==> src/rtl/interrupt_controller_pkg.sv <==
// Shared definitions for the interrupt controller: FSM encoding and default sizing.
package interrupt_controller_pkg;

  typedef enum logic [1:0] {
    ST_IDLE    = 2'd0,
    ST_REQ     = 2'd1,
    ST_SERVICE = 2'd2
  } state_e;

  localparam int         N_IRQ_DEF    = 8;
  localparam int         ID_W_DEF     = 3;
  localparam logic [7:0] MASK_RST_DEF = 8'hFF;

endpackage

==> src/rtl/interrupt_controller_prio_enc.sv <==
// Combinational fixed-priority encoder: the lowest set index wins, zero latency.
module interrupt_controller_prio_enc
  import interrupt_controller_pkg::*;
#(
  parameter int N = N_IRQ_DEF,
  parameter int W = ID_W_DEF
) (
  input  logic [N-1:0] req_i,
  output logic         found_o,
  output logic [W-1:0] id_o
);

  // Scanning downwards lets the lowest set index overwrite any higher one.
  always_comb begin
    found_o = 1'b0;
    id_o    = '0;
    for (int i = N - 1; i >= 0; i--) begin
      if (req_i[i]) begin
        found_o = 1'b1;
        id_o    = W'(i);
      end
    end
  end

endmodule

==> src/rtl/interrupt_controller.sv <==
// Edge-captured, maskable, fixed-priority interrupt controller with a req/ack/done cpu handshake.
// Edge to pending takes 1 cycle and pending to irq_req 1 more; no nesting while in service.
module interrupt_controller
  import interrupt_controller_pkg::*;
#(
  parameter int               N_IRQ    = N_IRQ_DEF,
  parameter int               ID_W     = ID_W_DEF,
  parameter logic [N_IRQ-1:0] MASK_RST = MASK_RST_DEF[N_IRQ-1:0]
) (
  input  logic             clk_i,
  input  logic             rst_ni,
  input  logic [N_IRQ-1:0] irq_in_i,
  input  logic             mask_we_i,
  input  logic [N_IRQ-1:0] mask_wdata_i,
  input  logic             irq_ack_i,
  input  logic             irq_done_i,
  output logic             irq_req_o,
  output logic [ID_W-1:0]  irq_id_o,
  output logic [N_IRQ-1:0] pending_o,
  output logic             in_service_o
);

  state_e            state_q, state_d;
  logic [N_IRQ-1:0]  prev_q, pending_q, pending_d, mask_q;
  logic [N_IRQ-1:0]  rise, eligible, clr;
  logic [ID_W-1:0]   irq_id_q, irq_id_d, win_id;
  logic              win_found;

  assign rise     = irq_in_i & ~prev_q;
  assign eligible = pending_q & mask_q;

  interrupt_controller_prio_enc #(
    .N (N_IRQ),
    .W (ID_W)
  ) u_prio_enc (
    .req_i   (eligible),
    .found_o (win_found),
    .id_o    (win_id)
  );

  always_comb begin
    clr = '0;
    if (state_q == ST_REQ && irq_ack_i) begin
      clr[irq_id_q] = 1'b1;
    end
  end

  // A fresh edge on the line being acked re-arms it rather than being swallowed.
  assign pending_d = (pending_q & ~clr) | rise;

  always_ff @(posedge clk_i or negedge rst_ni) begin
    if (!rst_ni) begin
      prev_q    <= '0;
      pending_q <= '0;
      mask_q    <= MASK_RST;
      irq_id_q  <= '0;
    end else begin
      prev_q    <= irq_in_i;
      pending_q <= pending_d;
      irq_id_q  <= irq_id_d;
      if (mask_we_i) begin
        mask_q <= mask_wdata_i;
      end
    end
  end

  always_ff @(posedge clk_i or negedge rst_ni) begin
    if (!rst_ni) begin
      state_q <= ST_IDLE;
    end else begin
      state_q <= state_d;
    end
  end

  // The winner is latched only when leaving IDLE, so irq_id stays frozen through REQ and SERVICE.
  always_comb begin
    state_d  = state_q;
    irq_id_d = irq_id_q;
    unique case (state_q)
      ST_IDLE: begin
        if (win_found) begin
          state_d  = ST_REQ;
          irq_id_d = win_id;
        end
      end
      ST_REQ: begin
        if (irq_ack_i) begin
          state_d = ST_SERVICE;
        end
      end
      ST_SERVICE: begin
        if (irq_done_i) begin
          state_d = ST_IDLE;
        end
      end
      default: state_d = ST_IDLE;
    endcase
  end

  always_comb begin
    irq_req_o    = (state_q == ST_REQ);
    in_service_o = (state_q == ST_SERVICE);
    irq_id_o     = irq_id_q;
    pending_o    = pending_q;
  end

endmodule
==> config.mk <==
export PLATFORM = asap7
export DESIGN_NAME = interrupt_controller
export DESIGN_NICKNAME = d
export VERILOG_FILES = /design/src/rtl/interrupt_controller_pkg.sv /design/src/rtl/interrupt_controller_prio_enc.sv /design/src/rtl/interrupt_controller.sv
export SDC_FILE = /design/constraint.sdc
export NUM_CORES = 1
export LEC_CHECK = 0
export ABC_AREA = 1
export BUFFER_PORTS_ARGS = -buffer_cell BUFx2_ASAP7_75t_R
export CAP_MARGIN = 5
export CORE_MARGIN = 1.2
export CORE_UTILIZATION = 58
export CORNER = TC
export CTS_CLUSTER_DIAMETER = 50
export DETAILED_ROUTE_END_ITERATION = 16
export PLACE_DENSITY = 0.89
export SETUP_SLACK_MARGIN = 2.0
export SLEW_MARGIN = 20
export SYNTH_ARGS = -nofsm -noshare
export SYNTH_HDL_FRONTEND = slang
export SYNTH_SLANG_ARGS = --single-unit
==> constraint.sdc <==
# times in ps, capacitances in fF
create_clock -name clk_i -period 380 [get_ports clk_i]
set_input_delay 76 -clock clk_i [delete_from_list [all_inputs] [get_ports clk_i]]
set_output_delay 76 -clock clk_i [all_outputs]
set_load 1 [all_outputs]
-- After elaboration in Yosys (flattened, before gate mapping)
Index checks and enable logic that the tools add are counted.
W data, S select, Z words.
- bitwise logic cells: 6
- equality and inequality tests: 5
- mux-type cells: 23
- magnitude comparators: 2
- reductions and logical operators: 5
- operators with widths (cell ; number):
    $and A8 B8 Y8 ; 3
    $mux W3 ; 8
    $not A8 Y8 ; 2
    $mux W1 ; 9
    $mux W8 ; 1
    $or A8 B8 Y8 ; 1
    $mux W2 ; 3
    $pmux W2 S3 ; 1
    $lt A3 B4 Y1 const B ; 1
    $ne A2 B2 Y1 const B ; 2
    $demux W1 S3 ; 1
    $ge A3 B1 Y1 const B ; 1
    $reduce_and A3 Y1 ; 1
    $eq A2 B1 Y1 const B ; 1
    $eq A2 B2 Y1 const B ; 1
    $logic_and A1 B1 Y1 ; 2
    $logic_not A2 Y1 ; 1
    $ne A2 B1 Y1 const B ; 1
    $reduce_and A2 Y1 ; 1
- word-level logic and storage cells: 46
- output and inout bits: 13
- bits in registers: 29

-- Longest topological paths before layout
Gate-level depths: netlist of the first run.
- depth in word-level cells: 11
- depth in mapped cells: 7
- mapped depth without buffers: 7

-- By module
A second synthesis of the first run with hierarchy kept.
- cell total of the unflattened synthesis: 141
- area total of the unflattened synthesis: 22.162 um2
- modules (own cells, without submodules) (module ; instances ; cells an instance ; seq. area each (um2) ; area an instance (um2)):
    interrupt_controller ; 1 ; 119 ; 10.993 ; 20.193
    interrupt_controller_prio_enc ; 1 ; 22 ; 0.000 ; 1.968

-- Worst setup path after synthesis of the first run
No wires, ideal clock.
- path kind: flip-flop to flip-flop
- from: register pending_q[3] (netlist: pending_o[3])
- to: register irq_id_q[1] (netlist: irq_id_o[1])
- cell stages (with the launch flop): 8
- arrival time: 172.1 ps
- setup slack: 179.9 ps
- required time: 352.0 ps
- clock period less this slack: 200.1 ps
- path through: DFFASRHQNx1 INVx4 NAND2x2 NAND2x1 OAI21x1 NAND2x2 NAND2x1 OAI21x1
- cells in the longest elaborated chain, start to end: 6
- ends and longest elaborated chain (element ; RTL line ; source):
    from (decl) ; interrupt_controller.sv:24 ; logic [N_IRQ-1:0] prev_q, pending_q, pending_d, mask_q;
    from (signal assigned) ; interrupt_controller.sv:59 ; pending_q <= pending_d;
    $and A8 B8 Y8 * ; interrupt_controller.sv:30 ; assign eligible = pending_q & mask_q;
    $mux W1 (4 in a row) ; interrupt_controller_prio_enc.sv:18 ; if (req_i[i]) begin
    $reduce_and A2 Y1 (no line) ; n/a ;
    to (signal assigned) ; interrupt_controller.sv:60 ; irq_id_q <= irq_id_d;
    to (decl) ; interrupt_controller.sv:26 ; logic [ID_W-1:0] irq_id_q, irq_id_d, win_id;
Every way passes the cells marked *; elsewhere a longest branch is shown, timed or not.
A chain may end at the register's enable or synchronous reset.

-- Final worst setup path of the first run
- from: register irq_id_q[1] (netlist: irq_id_o[1])
- to: output port irq_id_o[1]
- RTL lines (element ; RTL line ; source):
    to (decl) ; interrupt_controller.sv:18 ; output logic [ID_W-1:0] irq_id_o,
No word-level cell between the ends.

==> impl_metrics.json, run 1 <==
{
  "start_util_pct": 60.7,
  "cp_slowest_stage_delay_ps": 84,
  "antenna_cells": 0,
  "ant_nets": 0,
  "grt_start_max_net_pins": 30,
  "grt_usage_pct": 7.29,
  "die_h_um": 8.28,
  "worst_pin_slew_ps": 138,
  "area_delta_synth_final_pct": 27.7,
  "power.leakage_nw": 16.1,
  "cp.arrival_ps": 184,
  "setup_viol": 0,
  "netlist_area_um2": 20.1,
  "period_minus_slack_ps": 260,
  "grt_first_pass_wirelength_um": 621,
  "hold_violations": 0,
  "dieArea_um2": 68.6,
  "maxCapViolations": 0,
  "r2r-start": "pending_o[3]$_DFF_PN0_",
  "crit_family": "flip-flops",
  "synthTopCellsByCount": "DFFASRHQNx1, NOR2x1, AO21x1, INVx1, AOI21x1",
  "ys_ff_latch": 29,
  "powerDensity_nw_per_um2": 12900,
  "drc": 0,
  "vias_per_cell": 5.76,
  "status": "complete, no violations",
  "numPortBuffers": 33,
  "synth-xor-area-share_pct": 0,
  "cts_resized": 0,
  "synth.most_common_cell": "DFFASRHQNx1",
  "yosys.area_share.simple_pct": 16.3,
  "wl_per_cell_um": 1.56,
  "dr.pass1.iters": 2,
  "design_area_um2": 25.6,
  "synthTopCellsByArea": "DFFASRHQNx1, AOI21x1, NOR2x1",
  "utilization_pct": 77.5,
  "clockBufferDepth": 2,
  "gr-total-overflow": 0,
  "max_slew_margin_pct": 57.0,
  "drt_iter0_drc": 27,
  "hold_path_end": "prev_q[3]$_DFF_PN0_",
  "synth_comb_area_leader": "compound AO/OA/AOI/OAI gates",
  "cts_inserted_buffers": 5,
  "path_cells": "INVx1, BUFx2",
  "min_path_type": "in -> reg",
  "synth_top_area_cell": "DFFASRHQNx1",
  "ys_async_sr_fraction_pct": 100,
  "synth.distinct_cells": 21,
  "cts_tree": "done",
  "grt_pass1_vias": 1402,
  "rsz0062_at_grt": "no",
  "skew_ps": 4.53,
  "clkLatencyLatePin_ps": 50,
  "r2r_setup_slack_ps": 173,
  "holdPathStages": 1,
  "ys_seq_area_share_pct": 54.8,
  "htree_levels": 2,
  "ys.flop_type": "DFFASRHQNx1",
  "slowest_stage": "DFFASRHQNx1",
  "crit_type": "reg -> out",
  "peakVddDrop_mv": 9.04,
  "layout-drive-gt1-share_pct": 29.4,
  "hp-start": "irq_in_i[3]",
  "cts-root-buf": "BUFx2",
  "r2r_cells": 7,
  "gp_congestion": 0.478,
  "fmax_mhz": 3840,
  "synth_fa_ha_area_share_pct": 0,
  "coreArea_um2": 33.1,
  "syn_inst": 127,
  "vias": 1359,
  "row_count": 21,
  "yosysWarningCount": 1,
  "netlist.area_leader.share_pct": 54.8,
  "place_area_um2": 24.8,
  "slew_violations": 0,
  "end_kind": "output port",
  "cts_setup_buffers": 0,
  "io_pins": 34,
  "holdBufCountCts": 0,
  "synth-compound-area-share_pct": 22.6,
  "min_period_over_period_pct": 68.5,
  "crit_buf_inv": 2,
  "clkSinkCount": 29,
  "cp_max_fo": 5,
  "startpoint_type": "register",
  "finalNetCount": 214,
  "dp_hpwl_um": 305,
  "cp.required_ps": 304,
  "drt-total-wl_um": 368,
  "die_x_um": 8.28,
  "avgSynthCellArea_um2": 0.158,
  "timing.rr.end": "irq_id_o[1]$_DFFE_PN0P_",
  "clk_pin_slew_ps": 29,
  "finalSetupTns_ps": 0
}
==> final cells by class <==
| cell class | count | area [um^2] |
|---|---|---|
| sequential | 29 | 11.0 |
| tap | 42 | 1.22 |
| timing repair buffer | 33 | 2.41 |
| fill | 168 | 7.44 |
| clock buffer | 8 | 0.846 |
| multi-input combinational | 74 | 7.81 |
| inverter | 21 | 1.08 |
| tie | 29 | 1.27 |
==> worst max path at each step <==
stage,start,end,depth (start not counted)
final,irq_id_o[1]$_DFFE_PN0P_,irq_id_o[1],2
after floorplan,pending_o[3]$_DFF_PN0_,irq_id_o[1]$_DFFE_PN0P_,7
after global routing,irq_id_o[1]$_DFFE_PN0P_,irq_id_o[1],2
after detailed placement,pending_o[3]$_DFF_PN0_,irq_id_o[1]$_DFFE_PN0P_,7
after CTS,irq_id_o[1]$_DFFE_PN0P_,irq_id_o[1],2
after global placement,pending_o[3]$_DFF_PN0_,irq_id_o[1]$_DFFE_PN0P_,7
==> cells in the final DEF (no fill, tap or decap) <==
master       count
NOR2x2           2
OAI21x1          6
NOR2x1          17
NAND2x2          4
TIEHIx1         29
BUFx2           39
AOI22x1          1
AND2x2           2
INVx4            3
INVx1           16
NAND3x1          1
AOI21x1         13
NAND2x1          5
AND2x4           1
OA21x2           1
AO21x1          16
INVx2            2
AO21x2           1
AO22x1           1
OAI22x1          3
DFFASRHQNx1     29
BUFx10           2
==> state kept, by name, summed over array words and instances, names as in the netlist <==
signal     count
prev_q         8
mask_q         8
state_q        2
irq_id_o       3
pending_o      8
==> stage by stage <==
stage	cells	setup slack [ps]	power, mW	hold WS [ps]
floorplan	155	180	0.232	49.3
global placement	228	177	0.262	60.5
detailed placement	228	171	0.266	61.9
CTS	236	119	0.332	22.7
global route	236	111	0.344	18.9
finish	236	120	0.331	23.4
==> routing by layer <==
| layer | GRT usage, % | vias to the layer above | wire [um] | part of all wire (%) |
|---|---|---|---|---|
| M1 | - | 507 | - | - |
| M2 | 12.9 | 751 | 109 | 30 |
| M3 | 15.4 | 77 | 194 | 53 |
| M4 | 3.87 | 24 | 41 | 11 |
| M5 | 3.58 | 0 | 22 | 6.0 |
| M6 | 0 | 0 | 0 | 0 |
| M7 | 0 | - | 0 | 0 |
==> power by group <==
part,internal [mW],leakage [nW],switching (mW),total [mW]
Combinational,0.0573,9.76,0.0766,0.134
Clock,0.0378,1.02,0.0302,0.0680
Sequential,0.105,5.32,0.0242,0.129
Total,0.200,16.1,0.131,0.331
==> kinds of logic after synthesis <==
| kind of cell | after synthesis |
|---|---|
| flops | 29 |
| buf+inv | 23 |
| other cells | 1 |
| compound gates | 42 |
| simple gates | 32 |
==> worst register-to-register path, delay by kind of cell (launching register included) <==
family                 cells  stage delay [ps]
flip-flops                 1               78
AND/OR/NAND/NOR            4               65
AO/OA/AOI/OAI              2               30
buffers and inverters      1               18
No activity file was read; power rests on OpenSTA's default activity.
==> inputs of run 2 (changes only) <==
- ABC_AREA: 1 -> 0
- CORE_UTILIZATION: 58 -> 48
- PLACE_DENSITY: 0.89 -> 0.8
- clock period: 380 -> 235 ps (I/O delays scaled with it)
==> run 2 against run 1 <==
Effect of this change:
- clock-buffer cell count is 1 lower
- first-iteration DRC count decreased by 81%
- hold slack got worse by 9.4 ps
- sequential share of layout area grew 1.5 points
- clock skew decreased by 0.99 ps
- area after synthesis is 7.8% lower
- worst setup slack got worse by 110 ps
- synthesized cell count is 9.4% lower
- clock power rose by 25%
- register-to-register slack worse by 130 ps
- largest cell class unchanged
- largest power group is now sequential cells
- highest routed layer unchanged
==> impl_metrics.json, run 2 <==
{
  "status": "complete, no violations",
  "p_switching_mw": 0.167,
  "rsz0062_at_grt": "yes",
  "min_path_type": "in -> async",
  "setup_slack_ps": 10.8,
  "area_delta_synth_final_pct": 33.7,
  "place_ws_ps": 43.8,
  "cp_max_fo": 4,
  "clkLatencyLatePin_ps": 49,
  "seqPwrFrac_pct": 41.7,
  "wl_m3_um": 166,
  "peakVddDrop_mv": 5.12,
  "ys.flop_type": "DFFASRHQNx1",
  "maxCapViolations": 0,
  "synth-compound-area-share_pct": 24.3,
  "ys_seq_area_share_pct": 59.4,
  "design_area_um2": 24.8,
  "cts-root-buf": "BUFx2",
  "cts_tree": "done",
  "die_x_um": 8.61,
  "total_power_mw": 0.488,
  "ys_async_sr_fraction_pct": 100,
  "numPortBuffers": 33,
  "fin_cells": 236,
  "place_area_um2": 23.4,
  "ant_nets": 0,
  "dp.cells": 220,
  "netlist.area_leader.share_pct": 59.4,
  "m2_length_um": 133,
  "synth_comb_area_leader": "compound AO/OA/AOI/OAI gates",
  "vias": 1339,
  "synth_fa_ha_area_share_pct": 0,
  "layout-drive-gt1-share_pct": 43.2,
  "io_pins": 34,
  "finalSetupTns_ps": 0,
  "grt_pass1_vias": 1333,
  "clkSinkCount": 29,
  "min_period_over_period_pct": 95.4,
  "start_util_pct": 50.6,
  "dr.pass1.iters": 2,
  "finalNetCount": 213,
  "dieArea_um2": 74.1,
  "combPwrFrac_pct": 41.0,
  "grt_usage_pct": 6.30,
  "syn_inst": 115,
  "avgSynthCellArea_um2": 0.161,
  "highest_layer": "M5",
  "period_minus_slack_ps": 224,
  "register_area_um2": 11.0,
  "antenna_cells": 0,
  "netlist_area_um2": 18.5,
  "swShare_pct": 34.2,
  "grt_first_pass_wirelength_um": 603,
  "drt-total-wl_um": 354,
  "fmax_mhz": 4460,
  "yosysWarningCount": 1,
  "clockBufferDepth": 2,
  "grt_start_max_net_pins": 19,
  "yosys.area_share.simple_pct": 11.1,
  "synthTopCellsByArea": "DFFASRHQNx1, OA21x2, AO21x1",
  "slew_violations": 0,
  "synthTopCellsByCount": "DFFASRHQNx1, INVx1, OA21x2, AO21x1, AND2x2",
  "cts_inserted_buffers": 5,
  "drt_iter0_drc": 5,
  "internal_power_mw": 0.321,
  "powerDensity_nw_per_um2": 19700,
  "ys_ff_latch": 29,
  "hold_violations": 0,
  "coreArea_um2": 36.6,
  "setup_viol": 0,
  "utilization_pct": 67.7,
  "startpoint_type": "register",
  "synth.most_common_cell": "DFFASRHQNx1",
  "n_fill_cell": 208,
  "max_slew_margin_pct": 79.3,
  "wl_m4_um": 32,
  "die_h_um": 8.61,
  "clock_power_share_pct": 17.3,
  "gp_congestion": 0.509,
  "drc": 0,
  "synth_top_area_cell": "DFFASRHQNx1",
  "final_cell_mix": "BUFx2, DFFASRHQNx1, TIEHIx1",
  "row_count": 22,
  "wl_per_cell_um": 1.50,
  "dp_hpwl_um": 291,
  "gr-total-overflow": 0,
  "cp.required_ps": 188,
  "htree_levels": 2,
  "power.leakage_nw": 16.2,
  "synth.distinct_cells": 19,
  "clk_pin_slew_ps": 25,
  "multi_input_area_um2": 6.55,
  "cp.arrival_ps": 177,
  "crit_type": "reg -> out",
  "skew_ps": 3.54,
  "worst_pin_slew_ps": 66.3,
  "synth-xor-area-share_pct": 0,
  "hold_ws_ps": 14.0,
  "end_kind": "output port",
  "final_common_cell": "BUFx2",
  "vias_per_cell": 5.67
}
==> run 2: cell count changes in the layout (fill, tap and decap cells not counted), sizes merged, moves of 4 or more <==
cell   change
AOI21     -13
BUF        +9
NAND2      -4
NOR2      -15
OA21      +13
OAI21      -4
OR2        +5
==> run 2: final cells by class <==
cell class                 instances  area share (%)
inverter                          19            3.53
clock buffer                       7            2.47
sequential                        29            44.4
multi-input combinational         65            26.4
tie                               29            5.12
tap                               44            5.18
timing repair buffer              43            12.8
==> run 2: final timing paths <==
| kind | slack, ps | to | cells past startpoint | from |
|---|---|---|---|---|
| worst min register to register | 60 | pending_o[5]$_DFF_PN0_ | 1 | prev_q[5]$_DFF_PN0_ |
| worst min-delay path | 14 | prev_q[4]$_DFF_PN0_ | 2 | rst_ni |
| max in group asynchronous | 151 | prev_q[3]$_DFF_PN0_ | 3 | rst_ni |
| worst max register to register | 39 | irq_id_o[1]$_DFFE_PN0P_ | 4 | pending_o[2]$_DFF_PN0_ |
| worst max-delay path | 11 | irq_req_o | 3 | state_q[1]$_DFFE_PN0P_ |
| min in group clk_i | 14 | prev_q[0]$_DFF_PN0_ | 2 | irq_in_i[0] |
==> run 2: critical path: stages, from the launching register on <==
cell         delay [ps]
DFFASRHQNx1          68
INVx2                18
NOR2x1               18
BUFx3                23
==> run 2: what timing repair did <==
item,in CTS,in global routing
resized for setup,0,3
hold endpoints to repair,11,0
hold buffers,9,0
setup buffers,0,0
endpoints found under the setup margin,0,2
==> run 2: kinds of logic (layout without fill, tap and decap cells) <==
group / Yosys count / in the layout
other cells: 1 / 29
simple gates: 23 / 23
flops: 29 / 29
buf+inv: 20 / 69
compound gates: 42 / 42
==> run 2: power groups by stage <==
stage | registers, mW | clock network [mW] | logic (mW)
finish | 0.204 | 0.0847 | 0.200
global route | 0.207 | 0.0904 | 0.212
CTS | 0.203 | 0.0860 | 0.199
detailed placement | 0.207 | 0 | 0.196
global placement | 0.206 | 0 | 0.194
floorplan | 0.203 | 0 | 0.145
==> run 2: per-layer routing <==
layer  vias to the layer above  GRT usage [%]
M4                          24           3.32
M5                           0           3.06
M2                         727           12.8
M7                           -              0
M3                          79           11.9
M1                         509              -
M6                           0              0
==> inputs of run 3 (changes only) <==
- CORE_UTILIZATION: 48 -> 26
- PLACE_DENSITY: 0.8 -> 0.52
==> run 3 against run 2 <==
Effect of this change:
- register-to-register slack lost 8 ps
- final area up 4.2%
- hold slack worse by 3.2 ps
- sequential cell count did not move
- global-route usage fell by 2.2 points
- fmax decreased by 0.19%
- power up 8.3%
- critical path depth decreased by 1
- combinational power increased by 8%
==> impl_metrics.json, run 3 (synthesized netlist as in run 2, its figures left out) <==
{
  "status": "complete, no violations",
  "peakVddDrop_mv": 4.26,
  "worst_pin_slew_ps": 96.8,
  "layout-drive-gt1-share_pct": 44.7,
  "cp.arrival_ps": 178,
  "cts-root-buf": "BUFx2",
  "crit_type": "reg -> out",
  "path_cells": "AND2x2, BUFx2",
  "swShare_pct": 33.8,
  "clockBufferDepth": 2,
  "wl_per_cell_um": 1.47,
  "gr-total-overflow": 0,
  "clk_pin_slew_ps": 30,
  "coreArea_um2": 67.8,
  "maxCapViolations": 0,
  "internal_power_mw": 0.350,
  "power.leakage_nw": 17.0,
  "max_slew_margin_pct": 69.8,
  "die_x_um": 10.8,
  "wl_m3_um": 166,
  "drt-total-wl_um": 377,
  "m2_length_um": 156,
  "startpoint_type": "register",
  "die_h_um": 10.8,
  "p_switching_mw": 0.179,
  "min_period_over_period_pct": 95.6,
  "io_pins": 34,
  "htree_levels": 2,
  "slew_violations": 0,
  "min_path_type": "in -> reg",
  "cts_inserted_buffers": 5,
  "antenna_cells": 0,
  "setup_slack_ps": 10.3,
  "cp_max_fo": 5,
  "slowest_stage": "DFFASRHQNx1",
  "drc": 0,
  "cp_slowest_stage_delay_ps": 78,
  "grt_usage_pct": 4.09,
  "final_cell_mix": "BUFx2, DFFASRHQNx1, TIEHIx1",
  "wl_m4_um": 35,
  "grt_first_pass_wirelength_um": 617,
  "start_util_pct": 27.3,
  "design_area_um2": 25.8,
  "powerDensity_nw_per_um2": 20500,
  "place_ws_ps": 40.6,
  "period_minus_slack_ps": 225,
  "vias": 1334,
  "grt_pass1_vias": 1306,
  "clock_power_share_pct": 21.3,
  "vias_per_cell": 5.19,
  "fmax_mhz": 4450,
  "ant_nets": 0,
  "total_power_mw": 0.529,
  "dr.pass1.iters": 2,
  "final_common_cell": "BUFx2",
  "end_kind": "output port",
  "place_area_um2": 23.9,
  "dp_hpwl_um": 303,
  "grt_start_max_net_pins": 19,
  "hold_violations": 0,
  "setup_viol": 0,
  "numPortBuffers": 33,
  "cts_tree": "done",
  "gp_congestion": 0.552,
  "finalSetupTns_ps": 0,
  "combPwrFrac_pct": 40.9,
  "drt_iter0_drc": 28,
  "clkLatencyLatePin_ps": 50,
  "row_count": 30,
  "finalNetCount": 217,
  "skew_ps": 4.21,
  "cp.required_ps": 188,
  "area_delta_synth_final_pct": 39.3,
  "clkSinkCount": 29,
  "dieArea_um2": 117,
  "rsz0062_at_grt": "yes",
  "seqPwrFrac_pct": 37.8
}
-- run 3: cell count changes in the layout (fill, tap and decap cells not counted), sizes merged --
| cell | before | now |
|---|---|---|
| INV | 19 | 20 |
| BUF | 50 | 54 |
-- run 3: final timing paths --
path / slack [ps] / endpoint / startpoint / cells past startpoint
setup / recovery: 10 / in_service_o / state_q[0]$_DFFE_PN0P_ / 2
hold reg to reg: 59 / pending_o[5]$_DFF_PN0_ / prev_q[5]$_DFF_PN0_ / 1
setup reg to reg: 30 / pending_o[7]$_DFF_PN0_ / state_q[1]$_DFFE_PN0P_ / 5
min in group asynchronous: 17 / pending_o[2]$_DFF_PN0_ / rst_ni / 2
max in group asynchronous: 144 / state_q[0]$_DFFE_PN0P_ / rst_ni / 3
hold / removal: 11 / mask_q[6]$_DFFE_PN1P_ / mask_wdata_i[6] / 2
-- run 3: repair_timing --
| item | CTS | global route |
|---|---|---|
| endpoints found under the hold margin | 8 | 3 |
| setup buffers | 1 | 3 |
| resized for setup | 0 | 1 |
| setup endpoints to repair | 1 | 3 |
| hold buffers | 8 | 1 |
-- run 3: layer usage --
layer | vias up | part of all wire [%] | track usage (%)
M1 | 518 | - | -
M2 | 720 | 41 | 9.04
M3 | 74 | 44 | 7.18
M4 | 22 | 9.3 | 2.43
M5 | 0 | 4.5 | 1.55
M6 | 0 | 0 | 0
M7 | - | 0 | 0
-- run 3: worst max-delay path: cells and delay by family (launching register included) --
kind	cells	cell delay, ps
DFF	1	78
and+or+nand+nor	1	31
buffers and inverters	1	20
-- run 3: layout make-up --
| cell class | instances | area (um^2) |
|---|---|---|
| clock inverters | 1 | 0.0875 |
| fillers | 382 | 42.0 |
| tie cells | 29 | 1.27 |
| clock buffers | 7 | 0.773 |
| inverters | 19 | 0.875 |
| repair buffers | 47 | 3.50 |
| flip-flops and latches | 29 | 11.0 |
| well taps | 60 | 1.75 |
| multi-input cells | 65 | 6.55 |
-- run 3: metrics by stage --
step,instances,hold WS [ps],utilization (%)
after floorplan,143,20.3,-
after global routing,257,4.32,38.0
final,257,10.8,38.0
after CTS,253,1.81,37.5
after global placement,236,53.7,35.3
after detailed placement,236,53.8,35.3
-- run 3: power by group through the flow --
stage	registers (mW)	logic, mW	clock network [mW]
floorplan	0.203	0.145	0
global placement	0.209	0.197	0
detailed placement	0.208	0.197	0
CTS	0.201	0.206	0.115
global route	0.202	0.231	0.120
finish	0.200	0.216	0.113
